File: config.mk
export PLATFORM = asap7
export DESIGN_NAME = otf_converter
export DESIGN_NICKNAME = d
export VERILOG_FILES = /design/src/rtl/otf_pkg.sv /design/src/rtl/otf_conv_step.sv /design/src/rtl/otf_converter.sv
export SDC_FILE = /design/constraint.sdc
export NUM_CORES = 1
export LEC_CHECK = 0
export CORE_UTILIZATION = 45
export CORNER = TC
export CTS_BUF_LIST = BUFx4_ASAP7_75t_R BUFx8_ASAP7_75t_R
export DETAILED_ROUTE_END_ITERATION = 10
export DONT_BUFFER_PORTS = 1
export PLACE_DENSITY = 0.67
export SLEW_MARGIN = 40
export SYNTH_ARGS = -nofsm -noshare
export SYNTH_HDL_FRONTEND = slang
export SYNTH_HIERARCHICAL = 1
export SYNTH_MINIMUM_KEEP_SIZE = 0
export SYNTH_SLANG_ARGS = --single-unit
File: constraint.sdc
# times in ps, capacitances in fF
create_clock -name clk -period 290 [get_ports clk]
set_clock_uncertainty 15 [all_clocks]
set_input_delay 14.5 -clock clk [delete_from_list [all_inputs] [get_ports clk]]
set_output_delay 14.5 -clock clk [all_outputs]
set_load 10 [all_outputs]
File: src/rtl/otf_pkg.sv
// Shared types and constants for the on-the-fly converter.
// Digit encoding follows the {p, n} borrow-save convention.
package otf_pkg;

  typedef enum logic [1:0] {
    IDLE = 2'd0,
    RUN  = 2'd1,
    DONE = 2'd2
  } state_t;

  localparam logic [1:0] DIG_POS = 2'b10;
  localparam logic [1:0] DIG_NEG = 2'b01;

endpackage

File: src/rtl/otf_conv_step.sv
// One Q/QM on-the-fly conversion step for a single signed digit.
// Combinational; shifts drop the MSB.
module otf_conv_step
  import otf_pkg::*;
#(
  parameter int W = 9
) (
  input  logic [W-1:0] q,
  input  logic [W-1:0] qm,
  input  logic [1:0]   dig,
  output logic [W-1:0] q_next,
  output logic [W-1:0] qm_next
);

  always_comb begin
    q_next  = {q[W-2:0], 1'b0};
    qm_next = {qm[W-2:0], 1'b1};
    unique case (1'b1)
      (dig == DIG_POS): begin
        q_next  = {q[W-2:0], 1'b1};
        qm_next = {q[W-2:0], 1'b0};
      end
      (dig == DIG_NEG): begin
        q_next  = {qm[W-2:0], 1'b1};
        qm_next = {qm[W-2:0], 1'b0};
      end
      default: begin
        q_next  = {q[W-2:0], 1'b0};
        qm_next = {qm[W-2:0], 1'b1};
      end
    endcase
  end

endmodule

File: src/rtl/otf_converter.sv
// Digit-serial borrow-save to two's-complement converter (Q/QM scheme).
// Define OTF_QM_OUT_EN to expose the registered qm as out_data_m.
module otf_converter
  import otf_pkg::*;
#(
  parameter int N = 8
) (
  input  logic         clk,
  input  logic         rst_n,
  input  logic         flush,
  input  logic         in_valid,
  output logic         in_ready,
  input  logic         in_dp,
  input  logic         in_dn,
  output logic         out_valid,
  input  logic         out_ready,
`ifdef OTF_QM_OUT_EN
  output logic [N:0]   out_data_m,
`endif
  output logic [N:0]   out_data
);

  localparam int W  = N + 1;
  localparam int CW = $clog2(N + 1);

  state_t         state;
  logic [CW-1:0]  cnt;
  logic [W-1:0]   q;
  logic [W-1:0]   qm;
  logic [W-1:0]   q_cur;
  logic [W-1:0]   qm_cur;
  logic [W-1:0]   q_next;
  logic [W-1:0]   qm_next;
  logic           accept;
  logic           last;

  assign in_ready  = (state != DONE);
  assign out_valid = (state == DONE);
  assign accept    = in_valid && in_ready;

  // A new word starts from q=0, qm=-1 regardless of leftover state.
  assign q_cur  = (state == IDLE) ? '0 : q;
  assign qm_cur = (state == IDLE) ? '1 : qm;
  assign last   = (state == IDLE) ? (N == 1)
                                  : (cnt == CW'(N - 1));

  otf_conv_step #(
    .W (W)
  ) u_step (
    .q       (q_cur),
    .qm      (qm_cur),
    .dig     ({in_dp, in_dn}),
    .q_next  (q_next),
    .qm_next (qm_next)
  );

  always_ff @(posedge clk or negedge rst_n) begin
    if (!rst_n) begin
      state <= IDLE;
      cnt   <= '0;
      q     <= '0;
      qm    <= '1;
    end else if (flush) begin
      state <= IDLE;
      cnt   <= '0;
    end else begin
      unique case (state)
        IDLE, RUN: begin
          if (accept) begin
            q     <= q_next;
            qm    <= qm_next;
            cnt   <= (state == IDLE) ? CW'(1)
                                     : cnt + CW'(1);
            state <= last ? DONE : RUN;
          end
        end
        DONE: begin
          if (out_ready) begin
            state <= IDLE;
            cnt   <= '0;
          end
        end
        default: begin
          state <= IDLE;
          cnt   <= '0;
        end
      endcase
    end
  end

  assign out_data = q;
`ifdef OTF_QM_OUT_EN
  assign out_data_m = qm;
`endif

endmodule

File: asap7_excerpts/config.mk
# Some lines of asap7/config.mk
# A value set with ?= is a default, which the design's own settings replace.
export DONT_USE_CELLS          = *x1p*_ASAP7* *xp*_ASAP7*
export DONT_USE_CELLS          += SDF* ICG*
export IO_PLACER_H             ?= M4
export IO_PLACER_V             ?= M5
export PLACE_DENSITY ?= 0.60
export MIN_ROUTING_LAYER       ?= M2
export MIN_CLK_ROUTING_LAYER   ?= M4
export MAX_ROUTING_LAYER       ?= M7
File: asap7_excerpts/tech.lef
# Some lines of asap7/lef/asap7_tech_1x_201209.lef
LAYER M1
  TYPE ROUTING ;
  DIRECTION VERTICAL ;
  PITCH 0.036 ;
  WIDTH 0.018 ;
END M1
LAYER M2
  TYPE ROUTING ;
  DIRECTION HORIZONTAL ;
  WIDTH 0.018 ;
  PITCH 0.045 0.036 ;
END M2
LAYER M3
  TYPE ROUTING ;
  DIRECTION VERTICAL ;
  PITCH 0.036 ;
  WIDTH 0.018 ;
END M3
LAYER M4
  TYPE ROUTING ;
  DIRECTION HORIZONTAL ;
  PITCH 0.048 ;
  WIDTH 0.024 ;
END M4
LAYER M5
  TYPE ROUTING ;
  DIRECTION VERTICAL ;
  PITCH 0.048 ;
  WIDTH 0.024 ;
END M5
LAYER M6
  TYPE ROUTING ;
  DIRECTION HORIZONTAL ;
  PITCH 0.064 ;
  WIDTH 0.032 ;
END M6
LAYER M7
  TYPE ROUTING ;
  DIRECTION VERTICAL ;
  PITCH 0.064 ;
  WIDTH 0.032 ;
  TYPE ROUTING ;
  DIRECTION VERTICAL ;
END M7
# Some lines of asap7/lef/asap7sc7p5t_28_R_1x_220121a.lef
SITE asap7sc7p5t
  CLASS CORE ;
  SIZE 0.054 BY 0.270 ;
END asap7sc7p5t
File: asap7_excerpts/setRC.tcl
# Some lines of asap7/setRC.tcl
# Resistance in kohm and capacitance in fF, per um of wire. Final timing uses extracted values instead.
set_layer_rc -layer M2 -resistance 4.62311E-02 -capacitance 1.84542E-01
set_layer_rc -layer M3 -resistance 3.63251E-02 -capacitance 1.53955E-01
set_layer_rc -layer M4 -resistance 2.03083E-02 -capacitance 1.89434E-01
set_layer_rc -layer M5 -resistance 1.93005E-02 -capacitance 1.71593E-01
set_layer_rc -layer M6 -resistance 1.18619E-02 -capacitance 1.76146E-01
set_layer_rc -layer M7 -resistance 1.25311E-02 -capacitance 1.47030E-01
set_wire_rc -signal -resistance 3.23151E-02 -capacitance 1.73323E-01
set_wire_rc -clock -resistance 5.13971E-02 -capacitance 1.44549E-01
File: asap7_excerpts/cells.lib
/* An excerpt, not the whole library; the values are those that the flow read. Cells: for some kinds
   of gate, the type with the most total area after synthesis of the first run. Some cells of the
   worst setup path after synthesis of the first run are included. Delay tables are given for some
   arcs of that path, cut to the rows and columns near its slews and loads. Of an arc's conditions,
   only those that set its delay on the path are kept. Further tables are examples, with their first
   few index points only. All files have the units and conditions of the first. Everything else is
   left out. */
/* asap7/lib/NLDM/asap7sc7p5t_AO_RVT_TT_nldm_211120.lib.gz */
library (asap7sc7p5t_AO_RVT_TT_nldm_211120) {
  delay_model : table_lookup;
  capacitive_load_unit (1,ff);
  leakage_power_unit : "1pW";
  time_unit : "1ps";
  voltage_unit : "1V";
  nom_temperature : 25;
  nom_voltage : 0.7;
  operating_conditions (PVT_0P7V_25C) {
    process : 1;
    temperature : 25;
    voltage : 0.7;
  }
  lu_table_template (delay_template_7x7_x1) {
    variable_1 : input_net_transition;
    variable_2 : total_output_net_capacitance;
  }
  cell (AO21x2_ASAP7_75t_R) {
    area : 0.10206;
    pin (Y) {
      direction : output;
      function : "(A1 * A2) + (B)";
      timing () {
        related_pin : "B";
        timing_sense : positive_unate;
        timing_type : combinational;
        when : "(!A1 * A2)";
        cell_rise (delay_template_7x7_x1) {
          index_1 ("5, 10, 20");
          index_2 ("1.44, 2.88");
          values ( \
            "15.6328, 18.9114", \
            "17.4474, 20.7418", \
            "20.6927, 23.9607" \
          );
        }
      }
    }
    pin (A1) {
      direction : input;
      capacitance : 0.556339;
    }
    pin (A2) {
      direction : input;
      capacitance : 0.5718;
    }
    pin (B) {
      direction : input;
      capacitance : 0.572446;
    }
  }
}
/* asap7/lib/NLDM/asap7sc7p5t_INVBUF_RVT_TT_nldm_220122.lib.gz */
library (asap7sc7p5t_INVBUF_RVT_TT_nldm_211120) {
  lu_table_template (delay_template_7x7_x1) {
    variable_1 : input_net_transition;
    variable_2 : total_output_net_capacitance;
  }
  cell (BUFx3_ASAP7_75t_R) {
    area : 0.08748;
    pin (Y) {
      direction : output;
      function : "A";
      timing () {
        related_pin : "A";
        timing_sense : positive_unate;
        timing_type : combinational;
        cell_rise (delay_template_7x7_x1) {
          index_1 ("40, 80");
          index_2 ("2.88, 5.76, 11.52");
          values ( \
            "28.069, 32.3295, 40.228", \
            "35.2581, 39.5581, 47.4627" \
          );
        }
      }
    }
    pin (A) {
      direction : input;
      capacitance : 0.62959;
    }
  }
}
/* asap7/lib/NLDM/asap7sc7p5t_SEQ_RVT_TT_nldm_220123.lib */
library (asap7sc7p5t_SEQ_RVT_TT_nldm_220123) {
  lu_table_template (delay_template_7x7) {
    variable_1 : input_net_transition;
    variable_2 : total_output_net_capacitance;
  }
  power_lut_template (passive_power_template_7x1) {
    variable_1 : input_transition_time;
  }
  cell (DFFASRHQNx1_ASAP7_75t_R) {
    area : 0.37908;
    leakage_power () {
      value : 288.555;
    }
    pin (QN) {
      direction : output;
      function : "IQN";
      timing () {
        related_pin : "CLK";
        timing_sense : non_unate;
        timing_type : rising_edge;
        cell_fall (delay_template_7x7) {
          index_1 ("5, 10, 20");
          index_2 ("0.72, 1.44, 2.88");
          values ( \
            "52.3163, 58.133, 67.2161", \
            "54.0278, 59.8579, 68.9454", \
            "57.3852, 63.2169, 72.3062" \
          );
        }
      }
    }
    pin (CLK) {
      direction : input;
      capacitance : 0.462899;
      internal_power () {
        when : "(!D * !RESETN * !SETN * !QN)";
        rise_power (passive_power_template_7x1) {
          index_1 ("5, 10, 20");
          values ( \
            "0.267014, 0.264108, 0.259228" \
          );
        }
      }
    }
    pin (D) {
      direction : input;
      capacitance : 0.561679;
    }
    pin (RESETN) {
      direction : input;
      capacitance : 0.73979;
    }
    pin (SETN) {
      direction : input;
      capacitance : 1.07945;
    }
    ff (IQN,IQNN) {
      clear : "!SETN";
      clocked_on : "CLK";
      next_state : "!D";
      preset : "!RESETN";
    }
  }
}
/* asap7/lib/NLDM/asap7sc7p5t_SIMPLE_RVT_TT_nldm_211120.lib.gz */
library (asap7sc7p5t_SIMPLE_RVT_TT_nldm_211120) {
  lu_table_template (delay_template_7x7_x1) {
    variable_1 : input_net_transition;
    variable_2 : total_output_net_capacitance;
  }
  power_lut_template (power_template_7x7_x1) {
    variable_1 : input_transition_time;
    variable_2 : total_output_net_capacitance;
  }
  cell (AND2x2_ASAP7_75t_R) {
    area : 0.08748;
    pin (Y) {
      direction : output;
      function : "(A * B)";
      timing () {
        related_pin : "B";
        timing_sense : positive_unate;
        timing_type : combinational;
        cell_rise (delay_template_7x7_x1) {
          index_1 ("10, 20, 40");
          index_2 ("1.44, 2.88");
          values ( \
            "21.042, 24.6474", \
            "24.0901, 27.6689", \
            "29.1856, 32.8519" \
          );
        }
      }
    }
    pin (A) {
      direction : input;
      capacitance : 0.483326;
    }
    pin (B) {
      direction : input;
      capacitance : 0.526322;
    }
  }
  cell (AND3x1_ASAP7_75t_R) {
    area : 0.08748;
    leakage_power () {
      value : 100.76;
    }
    pin (Y) {
      direction : output;
      function : "(A * B * C)";
      internal_power () {
        related_pin : "C";
        rise_power (power_template_7x7_x1) {
          index_1 ("5, 10, 20");
          index_2 ("0.72, 1.44, 2.88");
          values ( \
            "0.0961498, 0.100344, 0.104852", \
            "0.092988, 0.09699, 0.101525", \
            "0.0883267, 0.0919577, 0.0942104" \
          );
        }
      }
    }
    pin (A) {
      direction : input;
      capacitance : 0.589755;
    }
    pin (B) {
      direction : input;
      capacitance : 0.553015;
    }
    pin (C) {
      direction : input;
      capacitance : 0.55229;
    }
  }
  cell (NOR2x1_ASAP7_75t_R) {
    area : 0.08748;
    leakage_power () {
      value : 82.0628;
    }
    pin (Y) {
      direction : output;
      function : "(!A * !B)";
    }
    pin (A) {
      direction : input;
      capacitance : 1.00136;
    }
    pin (B) {
      direction : input;
      capacitance : 1.01718;
    }
  }
}
# == Cells and area after synthesis of the first run, for the excerpt's cell types ==
# synth_cell_usage
lib_cell,count,total_area_um2
DFFASRHQNx1,24,9.098
AND3x1,19,1.662
NOR2x1,19,1.662
AO21x2,16,1.633
AND2x2,12,1.050
BUFx3,2,0.175
types not in the excerpt (22),79,7.625
all cells,171,22.905

# == Slew, load and delay along the worst setup path after synthesis of the first run ==
# OpenSTA, ideal clock, no wires.
# synth_path_start
kind,register to register
launch_clk_at_ps,0.0
# synth_arcs
lib_cell,arc,edges,in_slew_ps,load_cap_fF,cell_delay_ps
DFFASRHQNx1,CLK->QN,rise->fall,0.0,1.20,54.5
BUFx6f,A->Y,fall->fall,25.6,6.22,25.5
NAND2x1,A->Y,fall->rise,12.2,4.84,29.5
BUFx3,A->Y,rise->rise,49.2,9.43,39.0
AND2x2,B->Y,rise->rise,32.3,1.11,26.4
AND3x1,C->Y,rise->rise,12.5,0.57,23.9
AO21x2,B->Y,rise->rise,11.5,0.56,15.9
AO21x1,A1->Y,rise->rise,8.9,0.56,17.0
# synth_capture
arrival_time_ps,231.7
t_required_ps,256.0
path_slack_ps,24.3

==> results.txt, run 1 <==
Clock tree synthesis selected as its root buffer the cell BUFx4. The die covers 80.8 µm². The quantity of gates resized following cts came out at 0. Data on the critical path is required at its endpoint by 261 ps. The number of nets in the layout came out at 221. The number of hold buffers added after CTS came out at 19. The largest net degree at the start of global routing is 37. The number of routed nets with antenna violations came out at 0. The instance count along the most critical hold path came out at 2. The post-synthesis to final-layout area growth came out at 17.4%. The flow ran to the end, and the final reports show no timing, DRC or antenna violations. The final count of pins violating max slew is 0. The number of hold violations in the final report came out at 0. The total power consumption of the routed design came out at 236 µW. The critical path runs through a total of 5 cells. The H-tree depth reported by CTS is 1. The peak fanout along the critical path came out at 8. The final instance count without filler cells came out at 263. The number of cells produced by synthesis is 164. The number of sinks on the clock net is 23. The number of warnings reported in the yosys synthesis log is 33.

The cell area after synthesis is 22.0 µm². Setup repair after global routing left no endpoint under its margin. The number of buffers inserted during clock tree synthesis is 3. The share of total power consumed by net switching came out at 0.385. The depth of the worst register-to-register path is 5. The detailed placement HPWL is 275 µm. The pin slew with the least headroom to its limit came out at 114 ps. Traced cell by cell, the critical path runs through BUFx3 > INVx1 > NAND2x1 > INVx1 > BUFx3.

The worst vdd rail ir drop is 0.00256 V. The row count is 25. At the later pin of the worst-skew pair, clock insertion delay measures 53 ps. Internal power comes to 145 µW. The clock transition at the register clock pins on the worst setup and hold paths after CTS came out at 25 ps.

The M4 layer usage reported by global route came out at 0.0194. The total leakage power came out at 0.0180 µW. The chip width came out at 8.99 µm. The residual overflow from global routing came out at 0. Summed over all failing endpoints, the final setup total negative slack is 0 ps. The post-synthesis average cell area came out at 0.134 µm². The DRC violation total after the first TritonRoute iteration is 15. The buffering stage count on the worst path with inverters included is 4. The total I/O pin count came out at 18. The arrival time of data at the critical path endpoint is 218 ps. The fraction of power consumed by the clock network is 0.225. The share of total power in combinational logic is 0.379. The M2 global-route usage is 0.150. The via count of the first global-routing pass is 1432. The routed via count is 1565. The share of total power in sequential cells is 0.395. Input and output buffers added on the ports amount to 0.

The total power density per cell area is 9120 mW/mm². Max-cap violations in this run came to 0. After detailed routing, the average wire length per cell comes to 1.48 µm. TritonCTS built the clock tree.

Measured along the y axis, the die boundary spans 8.99 µm. The count of inserted antenna diode cells is 0. The highest cell delay on the worst timing path is 67 ps.

The class of the worst hold path is input pin to flip-flop. In this run the post-CTS setup repair buffer count came out at 0. The weighted congestion reported at the end of routability-driven placement is 0.483.

The routed wire length came out at 390 µm. The worst-case clock buffer depth is 2. The global routing stage identified its most utilized layer as M2.

STA classifies the critical path startpoint as a flip-flop. The starting density of the core is 0.471. Measured against its own limit, the worst slew margin works out to 0.645. Setup violations remaining at the end of the flow were counted as 0. In the global route stage, M3 resource usage came out at 0.118. The time the final worst path needs with I/O delays and setup came out at 247 ps.

The power dissipated by switching net loads is 90.7 µW. For this run, the total global-route usage over all layers was measured as 0.0627. The ratio of cells with drive above 1 in the final layout is 0.357. The DRC violations left came out at 0. By startpoint and endpoint, the worst setup path is classified as flip-flop to primary output. The post-route fraction of the period consumed by the critical path came out at 0.853. On the critical path, the stage with the largest delay is an instance of DFFASRHQNx1. The maximum clock frequency is 4040 MHz. The first-pass GRT wire length came out at 648 µm.

The placeable core region came out at 46.7 µm². The number of vias per cell came out at 5.95. The number of cells after detailed placement is 240. The worst setup path is captured at a primary output.

The number of optimization iterations in the first detailed-route pass came out at 2. Among cell families on the critical path, the largest total delay comes from buffers and inverters.
==> placed cells by master (no fill, tap or decap) <==
cell	count
AND2x2	11
AND3x1	18
AND3x4	1
AND4x2	2
AND5x1	1
AO21x1	17
AO21x2	15
AO22x1	2
AO22x2	1
AO32x1	3
BUFx2	19
BUFx3	13
BUFx4	4
DFFASRHQNx1	23
INVx1	16
INVx2	2
INVx8	2
NAND2x1	13
NAND2x2	2
NOR2x1	18
NOR2x2	1
OA211x2	1
OA21x2	1
OR2x2	1
OR3x1	2
OR4x1	1
TIEHIx1	23
==> through the flow <==
step	hold slack (ps)	instance area [µm²]	worst slack (ps)	utilization
floorplan	-27.2	22.9	46.9	-
global placement	-24.6	24.0	50.6	0.515
detailed placement	-25.0	24.0	46.3	0.515
CTS	1.33	25.8	42.2	0.553
global route	2.71	25.8	32.5	0.553
finish	2.15	25.8	42.6	0.553
==> power by group through the flow <==
| stage | logic, µW | registers (µW) | clock network [µW] |
|---|---|---|---|
| floorplan | 75.3 | 94.1 | 0 |
| CTS | 89.6 | 93.3 | 54.0 |
| finish | 89.4 | 93.1 | 53.1 |
| detailed placement | 80.4 | 95.3 | 0 |
| global placement | 79.8 | 95.1 | 0 |
| global route | 93.1 | 93.8 | 56.6 |
==> state kept, by name, summed over array words and instances, names as in the netlist <==
name / flops
cnt: 4
qm: 8
out_data: 9
state: 2
==> per-layer routing <==
metal | routed length [µm] | vias to the layer above
M2 | 156 | 850
M3 | 185 | 90
M6 | 0 | 0
M5 | 8 | 0
M1 | - | 616
M7 | 0 | -
M4 | 40 | 9
==> final timing paths <==
path	startpoint	endpoint	slack, ps
max	state[1]	out_valid	43
min	in_valid	qm[4]	2
max reg2reg	state[1]	out_data[0]	43
min reg2reg	out_data[8]	out_data[8]	62
max in group asynchronous	rst_n	qm[2]	194
min in group asynchronous	rst_n	out_data[6]	7
==> layout make-up <==
type	instances	area, µm²
fill	259	20.8
multi-input combinational	111	10.6
sequential	23	8.72
timing repair buffer	32	2.52
tap	50	1.46
inverter	20	1.11
tie	23	1.01
clock buffer	4	0.408
Power figures use the tool's default switching activity.
==> run 2, diff against run 1 <==
- CORE_UTILIZATION: 45 -> 37
- MAX_ROUTING_LAYER: unset -> M5
- PLACE_DENSITY: 0.67 -> 0.59
==> run 2 against run 1 <==
First-iteration DRC count grew to 2.6 times the previous value. Non-clock buffer count is 2 lower. Clock power is 2% higher. Via count is 2.6% lower. Fmax rose by 0.24%. Sequential share of layout area barely moved. Die area is 17% higher. Final area rose by 0.11%. Setup slack better by 0.59 ps. Critical endpoint unchanged. Largest power group unchanged.
==> results.txt, run 2 (synthesis gave the netlist of run 1 again) <==
The final instance count without filler cells came out at 267 (+1.5%). The count of inserted antenna diode cells is 0 (unchanged). The max capacitance violation total was 0 (unchanged). The startpoint identified for the worst register-to-register timing path is state[1]. The H-tree depth reported by CTS is 1 (unchanged).

The time the final worst path needs with I/O delays and setup came to 247 ps (-0.586 ps). The number of nets in the layout came to 219 (-0.90%). The max-slew headroom at the worst pin came out at 0.640 (-0.00544).

The highest cell delay on the worst timing path came to 67 ps (about the same). The number of setup buffers added after CTS was 0 (unchanged). The row count came out at 28 (+12%).

Compared with the post-synthesis result, the final layout area differs by 17.6%. The global-route track usage on M3 is 0.102 (-0.0168). The clock network latency to the later pin of the worst-skew pair came out at 53 ps (about the same).

The total leakage power was 0.0179 µW (-0.80%). The worst vdd rail ir drop was 0.00210 V (-18%). The weighted congestion reported at the end of routability-driven placement was 0.567 (+17%). The fraction of power consumed by the clock network came out at 0.229 (+0.004). The starting density of the core was 0.379 (-0.0920). The flip-flop count of the largest register after layout came to 9 (unchanged). The DRC violations left came out at 0 (unchanged). The critical path data required time is 261 ps (about the same).

The per-cell routed wire length came to 1.46 µm (-1.8%). The count of endpoints failing setup in the final report was 0 (unchanged). The critical path goes through BUFx3 > INVx1 > NAND2x1 > INVx1 > BUFx3. The total power density per cell area is 9120 mW/mm² (about the same). The worst setup path is captured at a primary output.

The pin slew with the least headroom to its limit is 115 ps (+1.74 ps). The routed via count is 1525 (-2.6%). The cell family contributing the most delay on the critical path is buffers and inverters. The number of optimization iterations in the first detailed-route pass is 4 (+2). The M4 layer usage reported by global route came out at 0.0114 (-0.00802). The overall die height came out at 9.71 µm (+8.0%).

The area after detailed placement is 24.2 µm² (+0.73%). The total I/O pin count came to 18 (unchanged). The depth of the worst register-to-register path was 5 (unchanged). The ratio of cells with drive above 1 in the final layout came out at 0.351 (-0.00610). Setup repair after global routing left no endpoint under its margin. The worst slack after detailed placement is 49.3 ps (+2.99 ps). The logic depth of the worst setup path including buffers came out at 5 (unchanged).

The launch point of the critical path is state[1]. The number of hold violations in the final report came out at 0 (unchanged). The slowest stage of the critical path belongs to the cell DFFASRHQNx1. TritonCTS built the clock tree. The number of vias per cell was 5.71 (-4.0%). The worst setup path category is flip-flop to primary output. The share of total power consumed by net switching is 0.387 (+0.00227). The chip width came out at 9.71 µm (+8.0%). The clock transition at the register clock pins on the worst setup and hold paths after CTS is 24 ps (about the same).

The peak fanout along the critical path was 8 (unchanged). The final count of pins violating max slew is 0 (unchanged). The power dissipated by switching net loads is 91.3 µW (+0.68%).

The number of routed nets with antenna violations is 0 (unchanged). The M2 global-route usage came out at 0.120 (-0.0303). The share of total power in combinational logic came to 0.377 (-0.002). The maximum clock frequency is 4050 MHz (+0.24%).

The buffering stage count on the worst path with inverters included was 4 (unchanged). The die footprint came out at 94.2 µm² (+17%). The total power consumption of the routed design was 236 µW (about the same). The first-pass GRT wire length was 652 µm (+0.62%). The residual overflow from global routing is 0 (unchanged).

The largest net degree at the start of global routing came out at 37 (unchanged). The most heavily used metal layer in global routing is M2. The number of filler instances in the final layout is 314 (+21%). The worst-case setup margin in the final layout was 43.2 ps (+0.586 ps). The placeable core region came out at 58.0 µm² (+24%). The arrival time of data at the critical path endpoint came out at 217 ps (about the same).

The post-route fraction of the period consumed by the critical path came out at 0.851 (-0.00202). The setup slack of the worst register-to-register path is 44 ps (about the same). The number of sinks on the clock net is 23 (unchanged). The internal power contribution is 144 µW (-0.28%). In this run the worst hold path is classified as input pin to flip-flop. The via count of the first global-routing pass came out at 1490 (+4.1%). The post-route cell area is 25.9 µm² (+0.11%).

The endpoint of the most critical setup path is out_valid. The run finished with clean final reports. The routed wire length came out at 389 µm (-0.26%).

The share of total power in sequential cells came out at 0.394 (about the same). The detailed placement HPWL was 269 µm (-2.1%). The number of cells after detailed placement was 246 (+2.5%). The clock root buffer is BUFx4. The DRC violation total after the first TritonRoute iteration is 39 (+24). The endpoint identified for the worst register-to-register timing path is out_data[0].

The number of port buffers is 0 (unchanged). The all-layer global routing usage was 0.0674 (+0.00474). The number of buffers inserted during clock tree synthesis came out at 3 (unchanged). STA classifies the critical path startpoint as a flip-flop. The worst-case clock buffer depth came to 2 (unchanged).

In the layout the commonest cells are 23 x DFFASRHQNx1, 23 x TIEHIx1, 18 x NOR2x1, 18 x AND3x1. The aggregate negative setup slack came out at 0 ps (unchanged).
## run 2: cell types whose count changed in the layout (fill, tap and decap cells not counted)
cell   before  now
BUFx2      19   17
## run 2: through the flow
step	hold slack (ps)	util
floorplan	-27.2	-
global placement	-23.4	0.418
detailed placement	-24.1	0.418
CTS	3.00	0.446
global route	3.30	0.446
finish	3.74	0.446
## run 2: power by group through the flow
stage	registers, µW	logic [µW]	clock network (µW)
3_5_place_dp	95.1	80.5	0
2_1_floorplan	94.1	75.3	0
3_3_place_gp	95.0	80.0	0
5_1_grt	93.5	92.7	57.3
4_1_cts	93.0	89.2	54.8
6_report	92.9	88.9	54.0
## run 2: layout make-up
class	instances	area [µm²]	share of cell area
sequential	23	8.72	0.337
tap	56	1.63	0.0632
clock buffer	4	0.408	0.0158
inverter	20	1.11	0.0429
multi-input combinational	111	10.6	0.410
tie	23	1.01	0.0389
timing repair buffer	30	2.38	0.0919
## run 2: how the worst min path moves through the flow
stage,from,to,slack [ps],cells past startpoint
after floorplan,rst_n,qm[0],-27,0
after global placement,rst_n,qm[7],-23,0
after detailed placement,rst_n,qm[6],-24,0
after CTS,in_valid,cnt[2],3,3
after global routing,in_valid,cnt[2],3,3
final,in_valid,cnt[2],4,3
## run 2: worst register-to-register path: stages, from the launching register on
cell and delay (ps):
DFFASRHQNx1 65, BUFx3 31, AND3x4 60, NOR2x1 30
AO21x1 25, BUFx2 19
## run 2: repair_timing
| item | 4_1_cts | 5_1_grt |
|---|---|---|
| hold endpoints to repair | 46 | 0 |
| hold buffers | 17 | 0 |
| gates resized for setup | 0 | 0 |
## run 2: layer usage
layer	wire length (µm)	vias to the layer above
M6	0	0
M2	165	830
M4	24	13
M1	-	612
M7	0	-
M5	13	0
M3	186	70
